`config.mk`:
```
export PLATFORM = ihp-sg13g2
export DESIGN_NAME = t5_dmem
export DESIGN_NICKNAME = d
export VERILOG_FILES = /design/src/rtl/t5_pkg.sv /design/src/rtl/t5_dmux.sv /design/src/rtl/t5_dmem.sv
export SDC_FILE = /design/constraint.sdc
export NUM_CORES = 1
export LEC_CHECK = 0
export ABC_AREA = 0
export ABC_CLOCK_PERIOD_IN_PS = 2700
export BUFFER_PORTS_ARGS = -buffer_cell sg13g2_buf_2
export CORE_MARGIN = 20
export CORE_UTILIZATION = 50
export CTS_BUF_LIST = sg13g2_buf_2
export DETAILED_ROUTE_END_ITERATION = 12
export GPL_TIMING_DRIVEN = 0
export PLACE_DENSITY = 0.83
export SLEW_MARGIN = 10
export SYNTH_ARGS = -nofsm -noshare
export SYNTH_HDL_FRONTEND = slang
export SYNTH_SLANG_ARGS = --single-unit
```
`constraint.sdc`:
```
create_clock -name sclk -period 2.7 [get_ports sclk]
set_input_delay 0.135 -clock sclk [delete_from_list [all_inputs] [get_ports sclk]]
set_output_delay 0.135 -clock sclk [all_outputs]
set_load 0.1 [all_outputs]
```
`src/rtl/t5_pkg.sv`:
```
// Shared opcode, access-size and FSM state encodings for the data-memory port.
package t5_pkg;

  localparam logic [4:0] OPC_LOAD  = 5'h00;
  localparam logic [4:0] OPC_STORE = 5'h08;

  localparam logic [1:0] SZ_B = 2'd0;
  localparam logic [1:0] SZ_H = 2'd1;
  localparam logic [1:0] SZ_W = 2'd2;

  typedef enum logic [1:0] {
    ST_IDLE = 2'd0,
    ST_BUSY = 2'd1,
    ST_HOLD = 2'd2
  } dmem_st_t;

endpackage

```
`src/rtl/t5_dmux.sv`:
```
// Byte-lane select, store-data replication and misalignment detection (combinational).
module t5_dmux
  import t5_pkg::*;
#(
  parameter int XLEN = 32
) (
  input  logic [1:0]      size,
  input  logic [1:0]      off,
  input  logic [XLEN-1:0] rs2,
  output logic [3:0]      sel,
  output logic [XLEN-1:0] dto,
  output logic            mis
);

  always_comb begin
    sel = 4'hF;
    dto = rs2;
    mis = 1'b0;
    case (size)
      SZ_B: begin
        sel = 4'b0001 << off;
        dto = {(XLEN/8){rs2[7:0]}};
      end
      SZ_H: begin
        sel = off[1] ? 4'hC : 4'h3;
        dto = {(XLEN/16){rs2[15:0]}};
        mis = off[0];
      end
      default: begin
        // size 3 is not a legal RV32 access; it is handled as a word
        sel = 4'hF;
        dto = rs2;
        mis = |off;
      end
    endcase
  end

endmodule

```
`src/rtl/t5_dmem.sv`:
```
// X-stage load/store unit driving a Wishbone master port with stall, hold and watchdog abort.
module t5_dmem
  import t5_pkg::*;
#(
  parameter int XLEN = 32,
  parameter int TOUT = 255
) (
  input  logic            sclk,
  input  logic            srst,
  input  logic            sena,
  input  logic            xvld,
  input  logic [4:0]      xopc,
  input  logic [2:0]      xfn3,
  input  logic [XLEN-1:0] xadd,
  input  logic [XLEN-1:0] xrs2,
  output logic            dwb_cyc,
  output logic            dwb_stb,
  output logic            dwb_wre,
  output logic [XLEN-1:0] dwb_adr,
  output logic [3:0]      dwb_sel,
  output logic [XLEN-1:0] dwb_dto,
  input  logic [XLEN-1:0] dwb_dti,
  input  logic            dwb_ack,
  input  logic            dwb_err,
  output logic [3:0]      xsel,
  output logic [XLEN-1:0] ddat,
  output logic            dstl,
  output logic            derr,
  output logic            dmis
);

  localparam logic [7:0] TLIM = 8'(TOUT - 1);

  dmem_st_t        st, st_nxt;
  logic            req, mis;
  logic [3:0]      sel_c, sel_q;
  logic [XLEN-1:0] dto_c, dto_q, adr_q, dat_q;
  logic            we_q, cyc_q;
  logic [7:0]      cnt;

  // sign/zero extension happens in writeback; the unsigned flag is not needed here
  logic unused_fn3;
  assign unused_fn3 = xfn3[2];

  assign req = xvld && (xopc == OPC_LOAD || xopc == OPC_STORE);

  t5_dmux #(.XLEN(XLEN)) u_dmux (
    .size (xfn3[1:0]),
    .off  (xadd[1:0]),
    .rs2  (xrs2),
    .sel  (sel_c),
    .dto  (dto_c),
    .mis  (mis)
  );

  always_comb begin
    st_nxt = st;
    dstl   = 1'b0;
    derr   = 1'b0;
    dmis   = 1'b0;
    xsel   = sel_c;
    ddat   = dat_q;
    case (st)
      ST_IDLE: begin
        if (req) begin
          if (mis) begin
            dmis = 1'b1;
          end else begin
            dstl   = 1'b1;
            st_nxt = ST_BUSY;
          end
        end
      end
      ST_BUSY: begin
        xsel = sel_q;
        // error beats ack; an ack in the final watchdog cycle still completes
        if (dwb_err || (!dwb_ack && cnt == TLIM)) begin
          derr   = 1'b1;
          st_nxt = ST_IDLE;
        end else if (dwb_ack) begin
          ddat   = dwb_dti;
          st_nxt = sena ? ST_IDLE : ST_HOLD;
        end else begin
          dstl = 1'b1;
        end
      end
      ST_HOLD: begin
        xsel = sel_q;
        if (sena) st_nxt = ST_IDLE;
      end
      default: st_nxt = ST_IDLE;
    endcase
    // keep pipeline-facing strobes quiet while reset is held, even with xvld high
    if (srst) begin
      dstl = 1'b0;
      derr = 1'b0;
      dmis = 1'b0;
      xsel = 4'h0;
    end
  end

  always_ff @(posedge sclk or posedge srst) begin
    if (srst) begin
      st    <= ST_IDLE;
      cyc_q <= 1'b0;
      we_q  <= 1'b0;
      adr_q <= '0;
      sel_q <= 4'h0;
      dto_q <= '0;
      dat_q <= '0;
      cnt   <= 8'd0;
    end else begin
      st    <= st_nxt;
      cyc_q <= (st_nxt == ST_BUSY);
      if (st == ST_IDLE && st_nxt == ST_BUSY) begin
        adr_q <= {xadd[XLEN-1:2], 2'b00};
        sel_q <= sel_c;
        dto_q <= dto_c;
        we_q  <= (xopc == OPC_STORE);
        cnt   <= 8'd0;
      end else if (st == ST_BUSY) begin
        cnt <= cnt + 8'd1;
      end
      if (st == ST_BUSY && dwb_ack && !dwb_err) dat_q <= dwb_dti;
    end
  end

  assign dwb_cyc = cyc_q;
  assign dwb_stb = cyc_q;
  assign dwb_wre = we_q;
  assign dwb_adr = adr_q;
  assign dwb_sel = sel_q;
  assign dwb_dto = dto_q;

endmodule

```
==> results.sh, run 1 <==
export IMPL_run_status="finished with violations"
export IMPL_violations="max-fanout violations"
export IMPL_post_synth_top_count_cell="mux2_1"
export IMPL_cts_root_buf="buf_2"
export IMPL_area_delta_synth_final_pct=40.9
export IMPL_vias=3941
export IMPL_fin_nets=807
export IMPL_dp_hpwl_um=17100
export IMPL_port_buffer_count=216
export IMPL_drv_slew=0
export IMPL_cp_common_cell="buf_2"
export IMPL_worst_pin_slew_ps=515
export IMPL_synth_top_area_cell="dfrbpq_1"
export IMPL_gp_congestion=0.631
export IMPL_clk_latency_ps=340
export IMPL_drt_iter0_drc=202
export IMPL_initial_core_util_pct=52.0
export IMPL_grt_max_degree=17
export IMPL_yosys_register_bits=109
export IMPL_drt_vias_per_instance=5.65
export IMPL_grt_overflow_total=0
export IMPL_finalCritPeriodShare_pct=77.5
export IMPL_critPathLaunchType="flip-flop"
export IMPL_fanout_violations=1
export IMPL_wl_um=23300
export IMPL_grt_setup_unrepaired="no"
export IMPL_synth_area_leaders="dfrbpq_1, mux2_1, buf_8, buf_16, nor2_1"
export IMPL_crit_family="buffers and inverters"
export IMPL_ant_nets=0
export IMPL_ys_types=27
export IMPL_cts_tree="built"
export IMPL_diodes=0
export IMPL_fmax_mhz=478
export IMPL_syn_area_um2=8850
export IMPL_synthCells=351
export IMPL_final_core_util_pct=73.2
export IMPL_critPathCaptureType="output pin"
export IMPL_h_tree_depth=4
export IMPL_setup_violations=0
export IMPL_cts_buffers=17
export IMPL_synth_main_ff_cell="dfrbpq_1"
export IMPL_crit_chain="nand2b_1, nor2_1, and2_1, buf_2, buf_8, buf_1, mux2_1, buf_2"
export IMPL_first_global_vias=4286
export IMPL_maxCapViolCount=0
export IMPL_grt_use_total_pct=9.98
export IMPL_max_slew_margin_rel_pct=79.5
export IMPL_ys_warn_count=1
export IMPL_slowest_stage="dfrbpq_1"
export IMPL_drc_errors=0
export IMPL_antenna_found_initial=0
export IMPL_synthTopCellsByCount="mux2_1, dfrbpq_1, nor2_1, a21oi_1, nor2b_1"
export IMPL_grt_pass1_wl_um=33200
export IMPL_worst_clock_skew_ps=12.8
export IMPL_cp_arrival_ps=1960
export IMPL_cts_num_sinks=109
export IMPL_wl_per_cell_um=33.3
export IMPL_finalHoldViolations=0
export IMPL_fp_dieW_um=173
export IMPL_die_h_um=173
export IMPL_cpPeakStageDelay_ps=290
export IMPL_rows=34
export IMPL_dpl_cell_count=603
export IMPL_coreArea_um2=17000
export IMPL_dr_pass1_iters=4
export IMPL_clk_path_buf_depth=2
export IMPL_ys_seq_area_share_pct=60.3
export IMPL_critPathBufInv=4
export IMPL_ios=220
export IMPL_hp_class="in -> reg"
export IMPL_cp_required_ps=2570
export IMPL_tap_cells=0
export IMPL_path_max_fanout=8
export IMPL_syn_area_per_cell_um2=25.2
export IMPL_leakagePower_nw=405
export IMPL_drive_above_1_share_pct=35.7
export IMPL_fin_tns_setup_ps=0
export IMPL_synth_top_area_share_pct=60.3
export IMPL_critPathKind="reg -> out"
export IMPL_min_period_ps=2090
export IMPL_clk_pin_slew_ps=80
export IMPL_hold_slack_ps=73.2
export IMPL_power_density_nw_per_um2=385
export IMPL_ctsResizeCount=0
export IMPL_die_area_um2=29900
export IMPL_ir_drop_mv=3.53
export IMPL_final_cells=698
==> state kept, by name, summed over array words and instances, names as in the netlist <==
register,count
st,2
cnt,8
dwb_sel,4
dat_q,32
dwb_wre,1
dwb_adr,30
dwb_dto,32
==> final timing paths <==
check / slack, ps / depth (start not counted) / startpoint / to
worst min-delay path: 70 / 4 / xrs2[30] / dwb_dto[30]$_DFFE_PP0P_
min in group asynchronous: 280 / 3 / srst / dwb_adr[4]$_DFFE_PP0P_
worst max-delay path: 610 / 8 / st[0]$_DFF_PP0_ / ddat[10]
max in group asynchronous: 1700 / 6 / srst / dwb_dto[21]$_DFFE_PP0P_
worst min register to register: 330 / 1 / dwb_adr[18]$_DFFE_PP0P_ / dwb_adr[18]$_DFFE_PP0P_
worst max register to register: 960 / 8 / st[0]$_DFF_PP0_ / dwb_dto[15]$_DFFE_PP0P_
==> cells by family (layout without fill, tap and decap cells) <==
| logic type | count (synthesis) | after routing | share of synthesized area [%] |
|---|---|---|---|
| multiplexers | 116 | 116 | 23.8 |
| flip-flops | 109 | 109 | 60.3 |
| AND/OR/NAND/NOR | 61 | 61 | 5.92 |
| buffers and inverters | 29 | 375 | 5.62 |
| AO/OA/AOI/OAI | 26 | 26 | 2.79 |
| XOR/XNOR | 9 | 9 | 1.48 |
| other | 1 | 2 | 0.0820 |
==> worst register-to-register path, stage delays in order, from the launching register on <==
cell,delay [ps]
dfrbpq_1,260
nor2_1,110
nand3_1,150
nor2b_1,120
buf_8,100
buf_1,250
buf_8,150
buf_1,260
mux2_1,230
==> power breakdown <==
| part | total (W) | internal, W | switching (W) |
|---|---|---|---|
| Sequential | 0.00270 | 0.00259 | 0.000113 |
| Combinational | 0.00165 | 0.000432 | 0.00122 |
| Clock | 0.000442 | 0.000127 | 0.000315 |
| Total | 0.00480 | 0.00315 | 0.00165 |
==> placed cells by master, fill, tap and decap left out, drive strengths merged <==
cell type,count
inv,10
mux2,116
nor4,2
a21o,2
o21ai,10
buf,290
tielo,2
nor2,19
xnor2,8
nand2,10
nand3,3
and2,2
nand2b,4
nor3,6
dlygate4sd3,75
xor2,1
a21oi,12
nand3b,1
or4,1
dfrbpq,109
or2,1
a22oi,2
nor2b,12
==> stage by stage <==
stage / power (W) / instance area, µm² / setup slack [ps]
after floorplan: 0.00396 / 8860 / 251
after global placement: 0.00430 / 10800 / -262
after detailed placement: 0.00433 / 11100 / 977
after CTS: 0.00479 / 12300 / 572
after global routing: 0.00493 / 12500 / 402
final: 0.00480 / 12500 / 606
==> routing by layer <==
layer | routed length (µm) | track usage [%]
Metal2 | 12300 | 24.2
Metal3 | 10400 | 16.4
Metal5 | 0 | 0
Metal4 | 557 | 0.255
==> cell type report <==
type	instances	area [µm²]
inverters	7	38.1
plain buffers	22	459
flip-flops and latches	109	5340
clock buffers	17	154
tie cells	2	14.5
fillers	672	4560
repair buffers	326	3440
multi-input cells	212	3010
clock inverters	3	16.3
==> repair_timing <==
| action | in CTS | in global routing |
|---|---|---|
| setup buffers | 0 | 0 |
| endpoints found under the hold margin | 63 | 10 |
| endpoints found under the setup margin | 0 | 0 |
| hold buffers | 64 | 11 |
(Power assumes the default switching activity.)
==> run 2, diff against run 1 <==
- ABC_CLOCK_PERIOD_IN_PS: 2700 -> 2200
- clock period: 2.7 -> 2.2 ns (I/O delays scaled with it)
==> run 2 against run 1 <==
Net effect: the run still ends with max-fanout violations unresolved; flip-flop and latch count is the same; cell area grew 1.4%; total power up 23%; clock power is 27% higher; worst setup slack worse by 390 ps; utilization rose by 1.0 points; non-clock buffer count increased by 11; global-route usage rose by 0.71 points; clock-buffer cell count did not move; final cell count is 1.6% higher; first-iteration DRC count shrank 2.0%; sequential share of layout area fell by 0.60 points; highest routed layer unchanged.
==> results.sh, run 2 (same netlist as run 1, synthesis figures left out) <==
export IMPL_run_status="finished with violations"
export IMPL_violations="max-fanout violations"
export IMPL_worst_clock_skew_ps=11.5
export IMPL_dp_hpwl_um=17300
export IMPL_finalWorstSetupSlack_ps=219
export IMPL_drt_iter0_drc=198
export IMPL_rows=34
export IMPL_power_density_nw_per_um2=469
export IMPL_stdcell_area_um2=12600
export IMPL_diodes=0
export IMPL_layout_common_cells="buf_2, mux2_1, dfrbpq_1"
export IMPL_worst_pin_slew_ps=512
export IMPL_ant_nets=0
export IMPL_die_area_um2=29900
export IMPL_area_delta_synth_final_pct=42.9
export IMPL_cts_buffers=17
export IMPL_nFillCells=641
export IMPL_gp_congestion=0.612
export IMPL_critPathCaptureType="output pin"
export IMPL_drv_slew=0
export IMPL_register_area_um2=5340
export IMPL_ir_drop_mv=5.05
export IMPL_max_slew_margin_rel_pct=79.6
export IMPL_leakagePower_nw=403
export IMPL_port_buffer_count=216
export IMPL_fp_dieW_um=173
export IMPL_clk_latency_ps=340
export IMPL_fin_nets=818
export IMPL_final_cells=709
export IMPL_fanout_violations=1
export IMPL_fin_tns_setup_ps=0
export IMPL_critPathKind="reg -> out"
export IMPL_finalCritPeriodShare_pct=90.1
export IMPL_cp_required_ps=2090
export IMPL_drc_errors=0
export IMPL_wl_per_cell_um=34.3
export IMPL_final_core_util_pct=74.3
export IMPL_tap_cells=0
export IMPL_wl_metal2_um=13100
export IMPL_cts_num_sinks=109
export IMPL_setup_violations=0
export IMPL_clk_pin_slew_ps=90
export IMPL_wl_um=24300
export IMPL_final_common_cell="buf_2"
export IMPL_multi_input_area_um2=3010
export IMPL_first_global_vias=4336
export IMPL_ios=220
export IMPL_metal4_length_um=856
export IMPL_place_area_um2=11100
export IMPL_dpl_cell_count=604
export IMPL_fmax_mhz=505
export IMPL_cts_tree="built"
export IMPL_vias=4088
export IMPL_drive_above_1_share_pct=35.7
export IMPL_grt_use_total_pct=10.7
export IMPL_drt_vias_per_instance=5.77
export IMPL_clk_path_buf_depth=2
export IMPL_die_h_um=173
export IMPL_cts_root_buf="buf_2"
export IMPL_grt_max_degree=17
export IMPL_hp_class="in -> reg"
export IMPL_coreArea_um2=17000
export IMPL_antenna_found_initial=0
export IMPL_cp_arrival_ps=1870
export IMPL_initial_core_util_pct=52.0
export IMPL_finalHoldViolations=0
export IMPL_critPathLaunchType="flip-flop"
export IMPL_grt_setup_unrepaired="no"
export IMPL_min_period_ps=1980
export IMPL_h_tree_depth=4
export IMPL_post_place_ws_ps=496
export IMPL_wl_metal3_um=10300
export IMPL_grt_pass1_wl_um=35100
export IMPL_maxCapViolCount=0
export IMPL_path_max_fanout=8
export IMPL_grt_overflow_total=0
export IMPL_dr_pass1_iters=4
## run 2: path summary, 6_finish.rpt
path | startpoint | end | slack, ps | cells after the start
max in group asynchronous | srst | dwb_dto[20]$_DFFE_PP0P_ | 1290 | 6
min in group asynchronous | srst | dwb_dto[31]$_DFFE_PP0P_ | 340 | 4
worst min register to register | dwb_adr[5]$_DFFE_PP0P_ | dwb_adr[5]$_DFFE_PP0P_ | 330 | 1
worst max-delay path | st[0]$_DFF_PP0_ | ddat[10] | 220 | 8
worst min-delay path | xrs2[29] | dwb_dto[29]$_DFFE_PP0P_ | 50 | 4
worst max register to register | st[0]$_DFF_PP0_ | dwb_dto[22]$_DFFE_PP0P_ | 470 | 8
## run 2: where the power goes
part,internal (W),switching (W)
combinational,0.000541,0.00150
sequential,0.00318,0.000141
clock,0.000156,0.000403
## run 2: critical path, stage by stage, from the launching register on
cell	delay [ps]
dfrbpq_1	280
nand2b_1	160
nor2_1	110
and2_1	130
buf_2	150
buf_8	110
buf_2	150
mux2_1	220
buf_2	220
## run 2: layer usage
metal	vias to the layer above	part of all wire, %	global-route usage (%)
Metal2	1956	54	27.6
Metal4	0	3.5	0.404
Metal1	2010	-	-
Metal3	122	42	16.1
Metal5	-	0	0
## run 2: final cells by class
class | count | area share, %
clock inverter | 3 | 0.129
clock buffer | 17 | 1.22
timing repair buffer | 337 | 28.6
buffer | 22 | 3.63
tie | 2 | 0.115
sequential | 109 | 42.2
inverter | 7 | 0.316
multi-input combinational | 212 | 23.8
## run 2: what timing repair did
action | 4_1_cts | 5_1_grt
endpoints found under the setup margin | 0 | 24
gates resized for setup | 0 | 3
hold buffers | 74 | 11
endpoints found under the hold margin | 73 | 11
setup buffers | 0 | 0
## run 2: metrics by stage
step / hold slack, ps / total power, W
final: 51.6 / 0.00592
after global routing: -1.01 / 0.00608
after CTS: 9.08 / 0.00591
after detailed placement: 228 / 0.00531
after global placement: 231 / 0.00527
after floorplan: 166 / 0.00485
==> run 3, diff against run 2 <==
- CORE_ASPECT_RATIO: not set -> 0.5
==> run 3 against run 2 <==
Net effect: die area up 2.2%; final cell count up 0.14%; via count decreased by 0.56%; maximum frequency up 0.38%; the run still ends with max-fanout violations unresolved; first-iteration DRC count is 70% higher; worst setup slack better by 7.5 ps; utilization is 0.15 points higher; flip-flop and latch count did not move; register-to-register slack gained 50 ps; worst hold slack worse by 8.0 ps.
==> results.sh, run 3 (same netlist as run 1, synthesis figures left out) <==
export IMPL_grt_setup_unrepaired="no"
export IMPL_hp_class="in -> reg"
export IMPL_min_period_ps=1970
export IMPL_ant_nets=0
export IMPL_drc_errors=0
export IMPL_setup_violations=0
export IMPL_hold_depth=4
export IMPL_worst_clock_skew_ps=10.7
export IMPL_finalCritPeriodShare_pct=89.7
export IMPL_cp_required_ps=2090
export IMPL_area_delta_synth_final_pct=43.2
export IMPL_wl_um=23500
export IMPL_reg2reg_depth=8
export IMPL_cts_tree="built"
export IMPL_drive_above_1_share_pct=35.6
export IMPL_port_buffer_count=216
export IMPL_crit_end="ddat[14]"
export IMPL_worst_pin_slew_ps=513
export IMPL_wl_metal2_um=14100
export IMPL_ios=220
export IMPL_timing_critical_path_from="st[0]$_DFF_PP0_"
export IMPL_metal4_length_um=680
export IMPL_run_status="finished with violations"
export IMPL_clk_path_buf_depth=2
export IMPL_vias=4065
export IMPL_final_common_cell="buf_2"
export IMPL_grt_pass1_wl_um=33000
export IMPL_combPwrFrac_pct=34.4
export IMPL_path_max_fanout=8
export IMPL_leakagePower_nw=395
export IMPL_final_core_util_pct=74.4
export IMPL_cts_num_sinks=109
export IMPL_cts_root_buf="buf_2"
export IMPL_power_frac_clock_pct=9.6
export IMPL_critPathKind="reg -> out"
export IMPL_die_area_um2=30600
export IMPL_internal_power_w=0.00388
export IMPL_timing_rr_start="st[0]$_DFF_PP0_"
export IMPL_critPathCaptureType="output pin"
export IMPL_diodes=0
export IMPL_first_global_vias=4131
export IMPL_antenna_found_initial=0
export IMPL_rows=24
export IMPL_top_layer="Metal5"
export IMPL_wl_metal3_um=8700
export IMPL_p_sw_share_pct=34.5
export IMPL_fp_dieW_um=228
export IMPL_drt_vias_per_instance=5.73
export IMPL_dp_hpwl_um=17200
export IMPL_layout_common_cells="buf_2, mux2_1, dfrbpq_1"
export IMPL_gp_congestion=0.535
export IMPL_wl_per_cell_um=33.1
export IMPL_coreArea_um2=17000
export IMPL_h_tree_depth=4
export IMPL_fanout_violations=1
export IMPL_drt_iter0_drc=336
export IMPL_switchingPower_w=0.00204
export IMPL_cts_setup_buffers=0
export IMPL_fin_tns_setup_ps=0
export IMPL_fmax_mhz=507
export IMPL_cts_buffers=17
export IMPL_ir_drop_mv=5.81
export IMPL_die_h_um=134
export IMPL_reg2reg_slack_ps=520
export IMPL_tap_cells=0
export IMPL_violations="max-fanout violations"
export IMPL_clk_pin_slew_ps=90
export IMPL_finalWorstSetupSlack_ps=226
export IMPL_r2r_end="dwb_dto[21]$_DFFE_PP0P_"
export IMPL_finalHoldViolations=0
export IMPL_max_slew_margin_rel_pct=79.5
export IMPL_maxCapViolCount=0
export IMPL_grt_max_degree=17
export IMPL_cp_arrival_ps=1860
export IMPL_critPathLaunchType="flip-flop"
export IMPL_dr_pass1_iters=5
export IMPL_clk_latency_ps=350
export IMPL_drv_slew=0
export IMPL_pwr_share_seq_pct=56.0
export IMPL_post_place_ws_ps=515
export IMPL_initial_core_util_pct=52.0
export IMPL_power_density_nw_per_um2=467
export IMPL_fin_nets=819
export IMPL_grt_use_total_pct=9.86
export IMPL_grt_overflow_total=0
export IMPL_hold_slack_ps=43.6
## run 3: metrics by stage
| stage | std cells | cell area, µm² | total power [W] |
|---|---|---|---|
| 2_1_floorplan | 352 | 8860 | 0.00485 |
| 3_3_place_gp | 568 | 10800 | 0.00527 |
| 3_5_place_dp | 603 | 11100 | 0.00530 |
| 4_1_cts | 697 | 12500 | 0.00591 |
| 5_1_grt | 710 | 12700 | 0.00608 |
| 6_report | 710 | 12700 | 0.00592 |
## run 3: how the worst min path moves through the flow
stage,endpoint,start
after floorplan,st[1]$_DFF_PP0_,sena
after global placement,st[1]$_DFF_PP0_,sena
after detailed placement,st[1]$_DFF_PP0_,sena
after CTS,dwb_dto[27]$_DFFE_PP0P_,xrs2[27]
after global routing,dwb_dto[19]$_DFFE_PP0P_,xrs2[19]
final,dwb_dto[30]$_DFFE_PP0P_,xrs2[30]
## run 3: repair_timing
item                       4_1_cts  5_1_grt
hold endpoints to repair        73       13
hold buffers                    74       13
setup endpoints to repair        0       24
gates resized for setup          0        3
## run 3: routing by layer
metal	up-vias	track usage [%]
Metal5	-	0
Metal4	3	0.457
Metal3	84	13.2
Metal2	1963	27.6
Metal1	2015	-
## run 3: worst max-delay path, cell delays in order (launching register included)
cell and delay (ps):
dfrbpq_1 290, nand2b_1 160, nor2_1 110, and2_1 140, buf_2 150, buf_8 100, buf_2 140, mux2_1 220
buf_2 210
## run 3: layout make-up
| class | count | area, µm² |
|---|---|---|
| fill | 663 | 4360 |
| inverter | 7 | 39.9 |
| sequential | 109 | 5340 |
| tie | 2 | 14.5 |
| clock inverter | 3 | 16.3 |
| multi-input combinational | 212 | 3010 |
| buffer | 22 | 459 |
| clock buffer | 17 | 154 |
| timing repair buffer | 338 | 3640 |
## run 3: power by group through the flow
| stage | clock network [W] | logic, W | registers, W |
|---|---|---|---|
| after global routing | 0.000646 | 0.00210 | 0.00333 |
| after CTS | 0.000577 | 0.00202 | 0.00331 |
| after floorplan | 0 | 0.000647 | 0.00420 |
| final | 0.000565 | 0.00204 | 0.00331 |
| after detailed placement | 0 | 0.00194 | 0.00336 |
| after global placement | 0 | 0.00191 | 0.00336 |
